`src/rtl/mdl_bdoscrgen_pkg.sv`:
```
// mdl_bdoscrgen_pkg: shared FSM states, tap selects and checksum width for the BDO scrambler
package mdl_bdoscrgen_pkg;
  typedef enum logic [1:0] {
    IDLE = 2'd0,
    DATA = 2'd1,
    CSUM = 2'd2,
    FIN  = 2'd3
  } state_t;
  localparam logic [1:0] TAP_B7 = 2'b00;
  localparam logic [1:0] TAP_B6 = 2'b01;
  localparam logic [1:0] TAP_B5 = 2'b10;
  localparam logic [1:0] TAP_B4 = 2'b11;
  localparam int CSUM_W = 8;
  function automatic logic [2:0] tap_idx(input logic [1:0] sel);
    case (sel)
      TAP_B7: tap_idx = 3'd7;
      TAP_B6: tap_idx = 3'd6;
      TAP_B5: tap_idx = 3'd5;
      TAP_B4: tap_idx = 3'd4;
    endcase
  endfunction
endpackage

```
`src/rtl/mdl_bdocsum.sv`:
```
// mdl_bdocsum: serial end-around-carry checksum accumulator with LSB-first shift-out
module mdl_bdocsum
  import mdl_bdoscrgen_pkg::*;
(
  input  logic i_MCLK,
  input  logic i_SYS_RST,
  input  logic i_CLR,
  input  logic i_EN,
  input  logic i_SHIFT,
  input  logic i_BIT,
  output logic o_LSB
);
  logic [CSUM_W-1:0] acc;
  logic carry;
  logic sum;
  assign sum = i_BIT ^ acc[0] ^ carry;
  assign o_LSB = acc[0];
  // Carry persists across byte boundaries so the byte-7 carry wraps into the next byte's bit 0
  always_ff @(posedge i_MCLK) begin
    if (i_SYS_RST || i_CLR) begin
      acc <= '0;
      carry <= 1'b0;
    end else if (i_EN) begin
      acc <= {sum, acc[CSUM_W-1:1]};
      carry <= (i_BIT & acc[0]) | (carry & (i_BIT ^ acc[0]));
    end else if (i_SHIFT) begin
      acc <= {1'b0, acc[CSUM_W-1:1]};
    end
  end
endmodule

```
`src/rtl/mdl_bdoscrgen.sv`:
```
// mdl_bdoscrgen: bubble data output page serialiser with mask scrambling; checksum tail under BDOSCR_CHECKSUM_EN
module mdl_bdoscrgen
  import mdl_bdoscrgen_pkg::*;
#(
  parameter int PAGE_BITS = 512
) (
  input  logic       i_MCLK,
  input  logic       i_SYS_RST,
  input  logic       i_CLK2M_PCEN_n,
  input  logic       i_PAGE_START,
  input  logic       i_BOOT,
  input  logic       i_SCR_EN,
  input  logic [1:0] i_PG_SEL,
  input  logic [7:0] i_SEED,
  input  logic       i_BIT_TICK,
  input  logic       i_DATA,
  output logic       o_DATA_RD,
  output logic       o_BDO,
  output logic       o_BDO_EN,
  output logic       o_BUSY,
  output logic       o_DONE
);
  localparam int CW = $clog2(PAGE_BITS);
  state_t state;
  state_t nxt;
  state_t after_data;
  logic [CW-1:0] cnt;
  logic [7:0] mask;
  logic [2:0] tap;
  logic boot;
  logic scr_en;
  logic ce;
  logic start;
  logic data_tick;
  logic last_data;
  logic csum_done;
  logic data_bit;
  logic out_bit;
  logic emit;
  assign ce = ~i_CLK2M_PCEN_n;
  assign start = ce & i_PAGE_START;
  assign data_tick = ce & i_BIT_TICK & (state == DATA);
  assign last_data = cnt == CW'(PAGE_BITS - 1);
  assign data_bit = i_DATA ^ (mask[tap] & ~boot & scr_en);
`ifdef BDOSCR_CHECKSUM_EN
  logic csum_tick;
  logic csum_lsb;
  assign csum_tick = ce & i_BIT_TICK & (state == CSUM);
  assign csum_done = csum_tick & (cnt[2:0] == 3'd7);
  assign after_data = boot ? CSUM : FIN;
  assign out_bit = state == CSUM ? csum_lsb : data_bit;
  assign emit = (data_tick | csum_tick) & ~start;
  mdl_bdocsum u_csum (
    .i_MCLK    (i_MCLK),
    .i_SYS_RST (i_SYS_RST),
    .i_CLR     (start),
    .i_EN      (data_tick & boot & ~start),
    .i_SHIFT   (csum_tick & ~start),
    .i_BIT     (i_DATA),
    .o_LSB     (csum_lsb)
  );
`else
  assign csum_done = 1'b1;
  assign after_data = FIN;
  assign out_bit = data_bit;
  assign emit = data_tick & ~start;
`endif
  // State register; reset wins over the clock enable
  always_ff @(posedge i_MCLK) begin
    if (i_SYS_RST) state <= IDLE;
    else state <= nxt;
  end
  // Next state; a start pulse restarts from any state, including the FIN cycle
  always_comb begin
    nxt = start ? DATA :
          ~ce ? state :
          (state == IDLE || state == FIN) ? IDLE :
          state == DATA ? ((data_tick && last_data) ? after_data : DATA) :
          (csum_done ? FIN : CSUM);
  end
  // Outputs decoded from the current state
  always_comb begin
    o_DATA_RD = data_tick;
    o_BUSY = state != IDLE;
    o_DONE = state == FIN;
  end
  // Page setup, mask rotation, bit counting and the registered output bit
  always_ff @(posedge i_MCLK) begin
    if (i_SYS_RST) begin
      mask <= '0;
      boot <= 1'b0;
      scr_en <= 1'b0;
      tap <= 3'd7;
      cnt <= '0;
      o_BDO <= 1'b0;
      o_BDO_EN <= 1'b0;
    end else if (ce) begin
      o_BDO_EN <= emit;
      if (emit) o_BDO <= out_bit;
      if (start) begin
        boot <= i_BOOT;
        scr_en <= i_SCR_EN;
        tap <= tap_idx(i_PG_SEL);
        mask <= i_SEED;
        cnt <= '0;
      end else if (data_tick) begin
        mask <= {mask[0], mask[7:1]};
        cnt <= last_data ? '0 : cnt + CW'(1);
      end
`ifdef BDOSCR_CHECKSUM_EN
      else if (csum_tick) cnt <= cnt + CW'(1);
`endif
    end
  end
endmodule

```
`config.mk`:
```
export PLATFORM = asap7
export DESIGN_NAME = mdl_bdoscrgen
export DESIGN_NICKNAME = d
export VERILOG_FILES = /design/src/rtl/mdl_bdoscrgen_pkg.sv /design/src/rtl/mdl_bdocsum.sv /design/src/rtl/mdl_bdoscrgen.sv
export SDC_FILE = /design/constraint.sdc
export NUM_CORES = 1
export LEC_CHECK = 0
export BUFFER_PORTS_ARGS = -buffer_cell BUFx2_ASAP7_75t_R
export CAP_MARGIN = 20
export CORE_UTILIZATION = 59
export CORNER = BC
export CTS_CLUSTER_DIAMETER = 40
export DETAILED_ROUTE_END_ITERATION = 6
export PLACE_DENSITY = 0.84
export SLEW_MARGIN = 10
export SYNTH_ARGS = -nofsm -noshare
export SYNTH_HDL_FRONTEND = slang
export SYNTH_SLANG_ARGS = --single-unit
```
`constraint.sdc`:
```
# times in ps, capacitances in fF
create_clock -name i_MCLK -period 279 [get_ports i_MCLK]
set_input_delay 83.7 -clock i_MCLK [delete_from_list [all_inputs] [get_ports i_MCLK]]
set_output_delay 83.7 -clock i_MCLK [all_outputs]
set_load 10 [all_outputs]
```
==> results of run 1 <==
[sequential cells by signal (all words and copies together) (netlist names)]
name,count
o_BDO,1
tap,2
boot,1
mask,8
o_BDO_EN,1
state,2
scr_en,1
cnt,9
[routing by layer]
layer	vias to the layer above	GRT usage, %	wire [µm]
M7	-	0	0
M6	0	0	0
M5	0	2.22	10
M4	12	2.24	24
M3	56	12.7	149
M2	718	15.4	131
M1	545	-	-
[worst reg2reg max path, stage by stage (launching register included)]
cell,delay [ps]
DFFHQNx1,63
NAND2x1,20
BUFx3,27
OR5x1,45
XOR2x2,29
AND2x4,13
[how the worst min path moves through the flow]
stage	from	cells after the start	slack (ps)	end
after floorplan	o_BDO	2	46	o_BDO
after CTS	cnt[2]	2	49	cnt[2]
after detailed placement	cnt[2]	2	48	cnt[2]
final	o_BDO_EN	2	49	o_BDO_EN
after global routing	cnt[2]	2	50	cnt[2]
after global placement	cnt[2]	2	47	cnt[2]
[area by class of cell]
| class | instances | area share (%) |
|---|---|---|
| multi-input combinational | 99 | 49.1 |
| sequential | 25 | 33.2 |
| timing repair buffer | 25 | 8.50 |
| tap | 40 | 5.31 |
| clock buffer | 4 | 2.06 |
| inverter | 9 | 1.79 |
[report_power, final]
group	total [mW]	internal [mW]	switching, mW
combinational	0.0417	0.0198	0.0219
sequential	0.145	0.140	0.00448
clock	0.0803	0.0391	0.0412
total	0.267	0.199	0.0675
[cells by family after synthesis]
group / count (synthesis) / synth area share, %
AO/OA/AOI/OAI: 44 / 27.5
AND/OR/NAND/NOR: 50 / 24.1
buffers and inverters: 18 / 6.56
flip-flops: 25 / 37.7
XOR/XNOR: 5 / 4.14
[placed cells by master, fill, tap and decap left out, drive strengths merged]
| cell | synthesis | layout |
|---|---|---|
| AND2 | 6 | 6 |
| AND3 | 16 | 16 |
| AO21 | 6 | 6 |
| AO22 | 1 | 1 |
| AOI211 | 9 | 9 |
| AOI221 | 1 | 1 |
| BUF | 9 | 29 |
| DFFHQN | 25 | 25 |
| INV | 9 | 9 |
| NAND2 | 10 | 10 |
| NOR2 | 4 | 4 |
| OA21 | 18 | 18 |
| OA211 | 4 | 4 |
| OAI21 | 5 | 5 |
| OR2 | 2 | 2 |
| OR3 | 5 | 5 |
| OR4 | 4 | 4 |
| OR5 | 3 | 3 |
| XOR2 | 5 | 5 |
==> summary.md, run 1 <==
| Metric | Value |
|---|---|
| Status | `finished, final reports clean` |
| Post-CTS Hold Fix Bufs | `0` |
| Final Power | `267 µW` |
| Die X | `7.73 µm` |
| DR vias | `1331` |
| Reg2reg path depth | `5` |
| Max_slew headroom | `79.3%` |
| WL/cell | `1.56 µm` |
| Die height | `7.73 µm` |
| Drt total wl | `316 µm` |
| Register area share after synthesis | `37.7%` |
| Worst-Margin Slew | `66.2 ps` |
| First-pass GRT wire length | `516 µm` |
| RSZ-0062 raised after global routing | `no` |
| CP Class | `reg -> out` |
| Post-layout util | `71.7%` |
| WP data required | `195 ps` |
| Post-DRT Antenna Nets | `0` |
| Tot GR Track Use | `6.63%` |
| Layout area overhead | `13.5%` |
| # Post-CTS Setup Buffers | `0` |
| Worst hold slack | `48.9 ps` |
| Vias in the first global route | `1242` |
| Critical Path End | `o_DATA_RD` |
| Clock Skew | `2.91 ps` |
| Gr ovfl total | `0` |
| CP Launch Point | `state[1]` |
| Async SR Flop Fraction | `0%` |
| Cell area after layout | `22.0 µm²` |
| Slowest CP cell | `DFFHQNx1` |
| Most common cell in the netlist | `DFFHQNx1` |
| Ys flop type | `DFFHQNx1` |
| Synth cell count leaders | `25 x DFFHQNx1, 18 x OA21x2, 15 x AND3x1` |
| Final period util | `89.0%` |
| Buf/Inv on CP | `1` |
| Pre-CTS worst setup slack | `33.4 ps` |
| Worst vdd ir | `6.96 mV` |
| CP Cell Sequence | `NAND2x1, NOR2x2, BUFx2` |
| Yosys top cell area share | `37.7%` |
| Crit path max-delay family | `flip-flops` |
| Root buffer cell | `BUFx2` |
| Cells after synthesis | `142` |
| Final GP Congestion | `0.499` |
| FF-to-FF setup slack | `79 ps` |
| FF-to-FF End | `cnt[3]` |
| DR iter-0 viols | `32` |
| PD cells | `12100 mW/mm²` |
| TritonCTS clock tree | `done` |
| WP depth | `3` |
| Setup_tns | `0 ps` |
| Netlist cell types | `26` |
| Reg clk slew, reported paths | `31 ps` |
| CP Launch Type | `register` |
| Area after DPL | `21.5 µm²` |
| Mapped Nets | `160` |
| Final std cells w/o fill | `202` |
| Final net count | `181` |
| Final hold violations | `0` |
| Multi-input logic area | `10.8 µm²` |
| CP max FO | `7` |
| Maxcap violations | `0` |
| FP Rows | `20` |
| Mean post-synth cell area | `0.136 µm²` |
| Leakage | `12.9 nW` |
| # IOs | `23` |
| Placed cell count | `198` |
| Largest cells by area after synthesis | `DFFHQNx1 38%, OA21x2 9.5%, AOI211x1 8.1%` |
| Mapped cell area | `19.3 µm²` |
| Post-DP HPWL | `239 µm` |
| Min Tclk post-route | `248 ps` |
| Register area | `7.29 µm²` |
| Critical Path Max Stage Delay | `61 ps` |
| CTS max path bufs | `2` |
| Initial core utilization | `63.2%` |
| Max frequency | `4.03 GHz` |
| Post-CTS resize count | `0` |
| Filler cell count | `170` |
| ANT cells | `0` |
| Largest net degree at the start of global routing | `17` |
| PortBufs | `22` |
| # setup viols final | `0` |
| Vias per inst | `6.59` |
| Slew Viols, Final | `0` |
| R2R Path Start | `state[1]` |
| DRT Pass-1 Iters | `2` |
| CTS Buf Count | `3` |
| Syn. warnings | `1` |
| Crit path DAT | `165 ps` |
| Register bit total from synthesis | `25` |
| Min-delay worst type | `reg -> reg` |
| Area of the core | `30.6 µm²` |
| DRC Markers | `0` |
| H-tree depth | `1` |
| Final WS setup | `30.6 ps` |
| Clock latency on the worst-skew pair | `36 ps` |
| Clk sinks | `25` |
| Crit path capture type | `output port` |
| Die area | `59.7 µm²` |
| Layout cell share with drive strength beyond 1 | `41.4%` |
| Leading area contributor after synthesis | `DFFHQNx1` |
Note: power is estimated with default switching activity, not from simulation.
==> run 2, diff against run 1 <==
--- a/config.mk
+++ b/config.mk
@@ -7,11 +7,10 @@
 export LEC_CHECK = 0
 export BUFFER_PORTS_ARGS = -buffer_cell BUFx2_ASAP7_75t_R
 export CAP_MARGIN = 20
-export CORE_UTILIZATION = 59
+export CORE_UTILIZATION = 25
 export CORNER = BC
 export CTS_CLUSTER_DIAMETER = 40
 export DETAILED_ROUTE_END_ITERATION = 6
-export PLACE_DENSITY = 0.84
 export SLEW_MARGIN = 10
 export SYNTH_ARGS = -nofsm -noshare
 export SYNTH_HDL_FRONTEND = slang
==> run 2 against run 1 <==
Effect of this change: power is 7.3% lower; fmax is 0.25% higher; register-to-register slack worse by 4 ps; via count is 0.38% lower; clock skew hardly changed; routed wire length is 9.5% higher; sequential share of layout area is 0.92 points lower; utilization is 42 points lower; largest cell class unchanged; worst setup slack better by 0.62 ps.
==> summary.md, run 2 (same netlist as run 1, synthesis figures left out) <==
| Metric | Value |
|---|---|
| Placed cell count | `223 (+13%)` |
| # setup viols final | `0 (unchanged)` |
| PortBufs | `22 (unchanged)` |
| Final std cells w/o fill | `227 (+12%)` |
| Worst hold slack | `48.5 ps (-0.347 ps)` |
| Min-delay worst type | `reg -> reg` |
| Die X | `10.8 µm (+40%)` |
| Worst vdd ir | `3.13 mV (-55%)` |
| Top routing layer in use | `M5` |
| Die height | `10.8 µm (+40%)` |
| H-tree depth | `1 (unchanged)` |
| Die area | `117 µm² (+95%)` |
| CP Launch Type | `register` |
| Final hold violations | `0 (unchanged)` |
| Clk sinks | `25 (unchanged)` |
| Drt total wl | `346 µm (+9.5%)` |
| Post-layout util | `29.9% (-42 points)` |
| Pre-CTS worst setup slack | `29.8 ps (-3.50 ps)` |
| DRT M2 WL | `148 µm (+13%)` |
| CP Launch Point | `state[1]` |
| RSZ-0062 raised after global routing | `no` |
| Largest net degree at the start of global routing | `17 (unchanged)` |
| Tot GR Track Use | `3.83% (-2.8 points)` |
| WL M3 | `151 µm (+1.3%)` |
| Register area | `7.29 µm² (unchanged)` |
| Reg clk slew, reported paths | `31 ps (about the same)` |
| # IOs | `23 (unchanged)` |
| Maxcap violations | `0 (unchanged)` |
| Gr ovfl total | `0 (unchanged)` |
| Final GP Congestion | `0.494 (-1.0%)` |
| Root buffer cell | `BUFx2` |
| Layout cell share with drive strength beyond 1 | `41.7% (+0.36 points)` |
| CTS max path bufs | `2 (unchanged)` |
| Post-DP HPWL | `260 µm (+8.5%)` |
| Leakage | `12.8 nW (-0.93%)` |
| Max_slew headroom | `80.7% (+1.3 points)` |
| Status | `finished, final reports clean` |
| Final WS setup | `31.3 ps (+0.624 ps)` |
| Most frequent cells in the layout | `26 x BUFx2, 25 x DFFHQNx1, 18 x OA21x2, 15 x AND3x1, 10 x NAND2x1` |
| DR iter-0 viols | `35 (+9.4%)` |
| Most common cell after layout, fill and taps aside | `BUFx2` |
| Max frequency | `4.04 GHz (+0.25%)` |
| Worst-Margin Slew | `61.9 ps (-4.29 ps)` |
| ANT cells | `0 (unchanged)` |
| Post-CTS resize count | `0 (unchanged)` |
| Initial core utilization | `25.6% (-38 points)` |
| Clock Skew | `2.89 ps (-0.0125 ps)` |
| Vias in the first global route | `1303 (+4.9%)` |
| DR vias | `1326 (-0.38%)` |
| Layout area overhead | `16.7%` |
| DRT Pass-1 Iters | `2 (unchanged)` |
| Hold path startpoint | `o_BDO_EN` |
| CP Class | `reg -> out` |
| FP Rows | `32 (+60%)` |
| Min Tclk post-route | `248 ps (-0.624 ps)` |
| Clock latency on the worst-skew pair | `37 ps (about the same)` |
| Vias per inst | `5.84 (-11%)` |
| CTS Buf Count | `3 (unchanged)` |
| Multi-input logic area | `10.8 µm² (unchanged)` |
| First-pass GRT wire length | `560 µm (+8.5%)` |
| Filler cell count | `383 (+130%)` |
| Largest Register | `cnt` |
| Crit path DAT | `164 ps (about the same)` |
| Final Power | `247 µW (-7.3%)` |
| PD cells | `10900 mW/mm² (-9.9%)` |
| M4 routed WL | `27 µm (+13%)` |
| # Post-CTS Setup Buffers | `0 (unchanged)` |
| Final period util | `88.8% (-0.22 points)` |
| Slew Viols, Final | `0 (unchanged)` |
| Largest register FFs | `9 (unchanged)` |
| Post-CTS Hold Fix Bufs | `0 (unchanged)` |
| TritonCTS clock tree | `done` |
| Setup_tns | `0 ps (unchanged)` |
| WL/cell | `1.52 µm (-2.6%)` |
| Cell area after layout | `22.6 µm² (+2.9%)` |
| Post-DRT Antenna Nets | `0 (unchanged)` |
| Final net count | `182 (+0.55%)` |
| Area of the core | `75.6 µm² (+150%)` |
| WP data required | `195 ps (about the same)` |
| DRC Markers | `0 (unchanged)` |
| Largest registers | `cnt (9), mask (8)` |
| Area after DPL | `22.3 µm² (+3.7%)` |
| Crit path capture type | `output port` |
| R2R Path Start | `state[0]` |
| CP max FO | `7 (unchanged)` |
-- run 2: cell types whose count changed in the layout (fill, tap and decap cells not counted) --
cell and change:
BUFx3 +1, BUFx2 +1, BUFx12 -1
-- run 2: worst max-delay path: stages, from the launching register on --
cell and delay, ps:
DFFHQNx1 62, NAND2x1 24, NOR2x2 13, BUFx2 27
-- run 2: layout make-up --
cell class	instances	share of cell area, %
repair buffers	26	8.65
flip-flops and latches	25	32.3
clock buffers	4	1.29
multi-input cells	99	47.8
inverters	9	1.74
well taps	64	8.26
-- run 2: worst paths after layout --
kind / end / slack [ps] / cells past startpoint
max: o_DATA_RD / 31 / 3
max reg2reg: cnt[3] / 75 / 5
min reg2reg: o_BDO_EN / 49 / 2
min: o_BDO_EN / 49 / 2
-- run 2: report_power, final --
part | internal [mW] | total (mW) | switching, mW
Sequential | 0.140 | 0.145 | 0.00443
Combinational | 0.0201 | 0.0422 | 0.0220
Clock | 0.0193 | 0.0603 | 0.0410
-- run 2: layer usage --
metal / vias to the layer above / track usage (%)
M1: 547 / -
M2: 710 / 8.84
M3: 53 / 6.93
M4: 16 / 1.25
M5: 0 / 1.81
M6: 0 / 0
M7: - / 0
==> run 3, diff against run 2 <==
--- a/config.mk
+++ b/config.mk
@@ -11,6 +11,7 @@
 export CORNER = BC
 export CTS_CLUSTER_DIAMETER = 40
 export DETAILED_ROUTE_END_ITERATION = 6
+export GPL_TIMING_DRIVEN = 0
 export SLEW_MARGIN = 10
 export SYNTH_ARGS = -nofsm -noshare
 export SYNTH_HDL_FRONTEND = slang
==> run 3 against run 2 <==
Effect of this change: largest power group unchanged; cell count increased by 4.4%; non-clock buffer count increased by 10; sequential share of layout area decreased by 1.5 points.
==> summary.md, run 3 (same netlist as run 1, synthesis figures left out) <==
| Metric | Value |
|---|---|
| Status | `finished, final reports clean` |
| Tot GR Track Use | `3.79% (-0.044 points)` |
| Gr ovfl total | `0 (unchanged)` |
| Crit path DAT | `180 ps (+16 ps)` |
| Clock latency on the worst-skew pair | `38 ps (about the same)` |
| Reg2reg path depth | `6 (+1)` |
| Hold path startpoint | `o_BDO_EN` |
| Hold Path End | `o_BDO_EN` |
| Clock Skew | `4.45 ps (+1.56 ps)` |
| WHS Path Cells | `2 (unchanged)` |
| Clock power frac | `30.2% (+5.8 points)` |
| Drt total wl | `346 µm (unchanged)` |
| DRC Markers | `0 (unchanged)` |
| Worst vdd ir | `1.90 mV (-39%)` |
| RSZ-0062 raised after global routing | `no` |
| Post-DRT Antenna Nets | `0 (unchanged)` |
| PortBufs | `22 (unchanged)` |
| Vias in the first global route | `1254 (-3.8%)` |
| Most frequent cells in the layout | `29 x BUFx2, 25 x DFFHQNx1, 18 x OA21x2, 15 x AND3x1, 10 x NAND2x1` |
| Reg clk slew, reported paths | `34 ps (+3 ps)` |
| CP Class | `in -> out` |
| FF-to-FF End | `cnt[3]` |
| Slew Viols, Final | `0 (unchanged)` |
| Die height | `10.8 µm (unchanged)` |
| Clk sinks | `25 (unchanged)` |
| CTS Buf Count | `3 (unchanged)` |
| Initial core utilization | `25.6% (unchanged)` |
| Setup_tns | `0 ps (unchanged)` |
| TritonCTS clock tree | `done` |
| Final std cells w/o fill | `237 (+4.4%)` |
| CTS max path bufs | `2 (unchanged)` |
| WP data required | `195 ps (about the same)` |
| # setup viols final | `0 (unchanged)` |
| Layout cell share with drive strength beyond 1 | `45.1% (+3.4 points)` |
| ANT cells | `0 (unchanged)` |
| Max frequency | `3.80 GHz (-5.9%)` |
| Final net count | `192 (+5.5%)` |
| Die area | `117 µm² (unchanged)` |
| H-tree depth | `1 (unchanged)` |
| Final WS setup | `15.6 ps (-15.7 ps)` |
| First-pass GRT wire length | `550 µm (-1.8%)` |
| Pint | `202 µW (+13%)` |
| Largest register FFs | `9 (unchanged)` |
| Largest Register | `cnt` |
| WL/cell | `1.46 µm (-4.2%)` |
| Post-layout util | `31.4% (+1.5 points)` |
| Most common cell after layout, fill and taps aside | `BUFx2` |
| Largest net degree at the start of global routing | `15 (-2)` |
| Final GP Congestion | `0.497 (+0.67%)` |
| PD cells | `11500 mW/mm² (+5.1%)` |
| Sequential share of power | `52.8% (-5.7 points)` |
| # IOs | `23 (unchanged)` |
| Final hold violations | `0 (unchanged)` |
| CP max FO | `8 (+1)` |
| Worst-Margin Slew | `48.9 ps (-13.1 ps)` |
| DRT Pass-1 Iters | `2 (unchanged)` |
| Min Tclk post-route | `263 ps (+15.7 ps)` |
| Area of the core | `75.6 µm² (unchanged)` |
| CP Launch Point | `i_CLK2M_PCEN_n` |
| Maxcap violations | `0 (unchanged)` |
| Pre-CTS worst setup slack | `6.71 ps (-23.1 ps)` |
| Largest registers | `cnt (9), mask (8)` |
| Crit path capture type | `output port` |
| Root buffer cell | `BUFx2` |
| DR iter-0 viols | `42 (+20%)` |
| Worst hold slack | `49.1 ps (+0.610 ps)` |
| FF-to-FF setup slack | `98 ps (+23 ps)` |
| Comb power frac | `17.0% (about the same)` |
| FP Rows | `32 (unchanged)` |
| CP Launch Type | `primary input` |
| Leakage | `14.1 nW (+10%)` |
| Switching power | `70.4 µW (+4.3%)` |
| Post-CTS resize count | `0 (unchanged)` |
| Post-DP HPWL | `263 µm (+1.3%)` |
| Max_slew headroom | `84.7% (+4.1 points)` |
| Layout area overhead | `22.5%` |
| DR vias | `1327 (+0.075%)` |
| Placed cell count | `228 (+2.2%)` |
| Min-delay worst type | `reg -> reg` |
| R2R Path Start | `state[0]` |
| Final period util | `94.4% (+5.6 points)` |
| Sw frac | `25.8% (-1.5 points)` |
| Die X | `10.8 µm (unchanged)` |
| Vias per inst | `5.60 (-4.1%)` |
[run 3: changes by cell type in the layout (fill, tap and decap cells not counted), sizes merged]
| cell | delta |
|---|---|
| BUF | +10 |
[run 3: layout make-up]
type / count / area [µm²]
Buffer: 9 / 0.875
Clock buffer: 4 / 0.452
Fill cell: 369 / 51.9
Inverter: 9 / 0.394
Multi-Input combinational cell: 99 / 10.8
Sequential cell: 25 / 7.29
Tap cell: 64 / 1.87
Timing Repair Buffer: 27 / 2.04
[run 3: worst max-delay path by stage]
stage                      endpoint  slack [ps]  cells after the start
after floorplan           o_DATA_RD          52                      3
after global routing      o_DATA_RD           9                      4
after detailed placement  o_DATA_RD           7                      5
final                     o_DATA_RD          16                      5
after CTS                 o_DATA_RD           4                      4
after global placement    o_DATA_RD           7                      5
[run 3: routing by layer]
metal | GRT usage, % | up-vias | wire length (µm)
M7 | 0 | - | 0
M6 | 0 | 0 | 0
M5 | 1.67 | 0 | 14
M4 | 0.856 | 12 | 24
M3 | 7.31 | 46 | 160
M2 | 8.65 | 702 | 146
M1 | - | 567 | -
[run 3: per-stage QoR]
step	instance area, µm²	power, mW
2_1_floorplan	19.3	0.184
3_3_place_gp	22.8	0.195
3_5_place_dp	22.8	0.195
4_1_cts	23.3	0.273
5_1_grt	23.7	0.280
6_report	23.7	0.273
[run 3: what timing repair did]
item / 4_1_cts / 5_1_grt
setup buffers: 0 / 5
endpoints found under the setup margin: 0 / 1
hold buffers: 0 / 0
[run 3: worst max-delay path: stages]
cell	delay, ps
BUFx2	16
OR2x2	19
BUFx6f	15
NOR2x2	14
BUFx2	30
[run 3: power by group through the flow]
stage          Clock [mW]  Sequential [mW]  Combinational [mW]
4_1_cts            0.0840            0.144              0.0454
6_report           0.0824            0.144              0.0463
5_1_grt            0.0870            0.144              0.0484
3_3_place_gp            0            0.149              0.0454
2_1_floorplan           0            0.149              0.0348
3_5_place_dp            0            0.149              0.0453
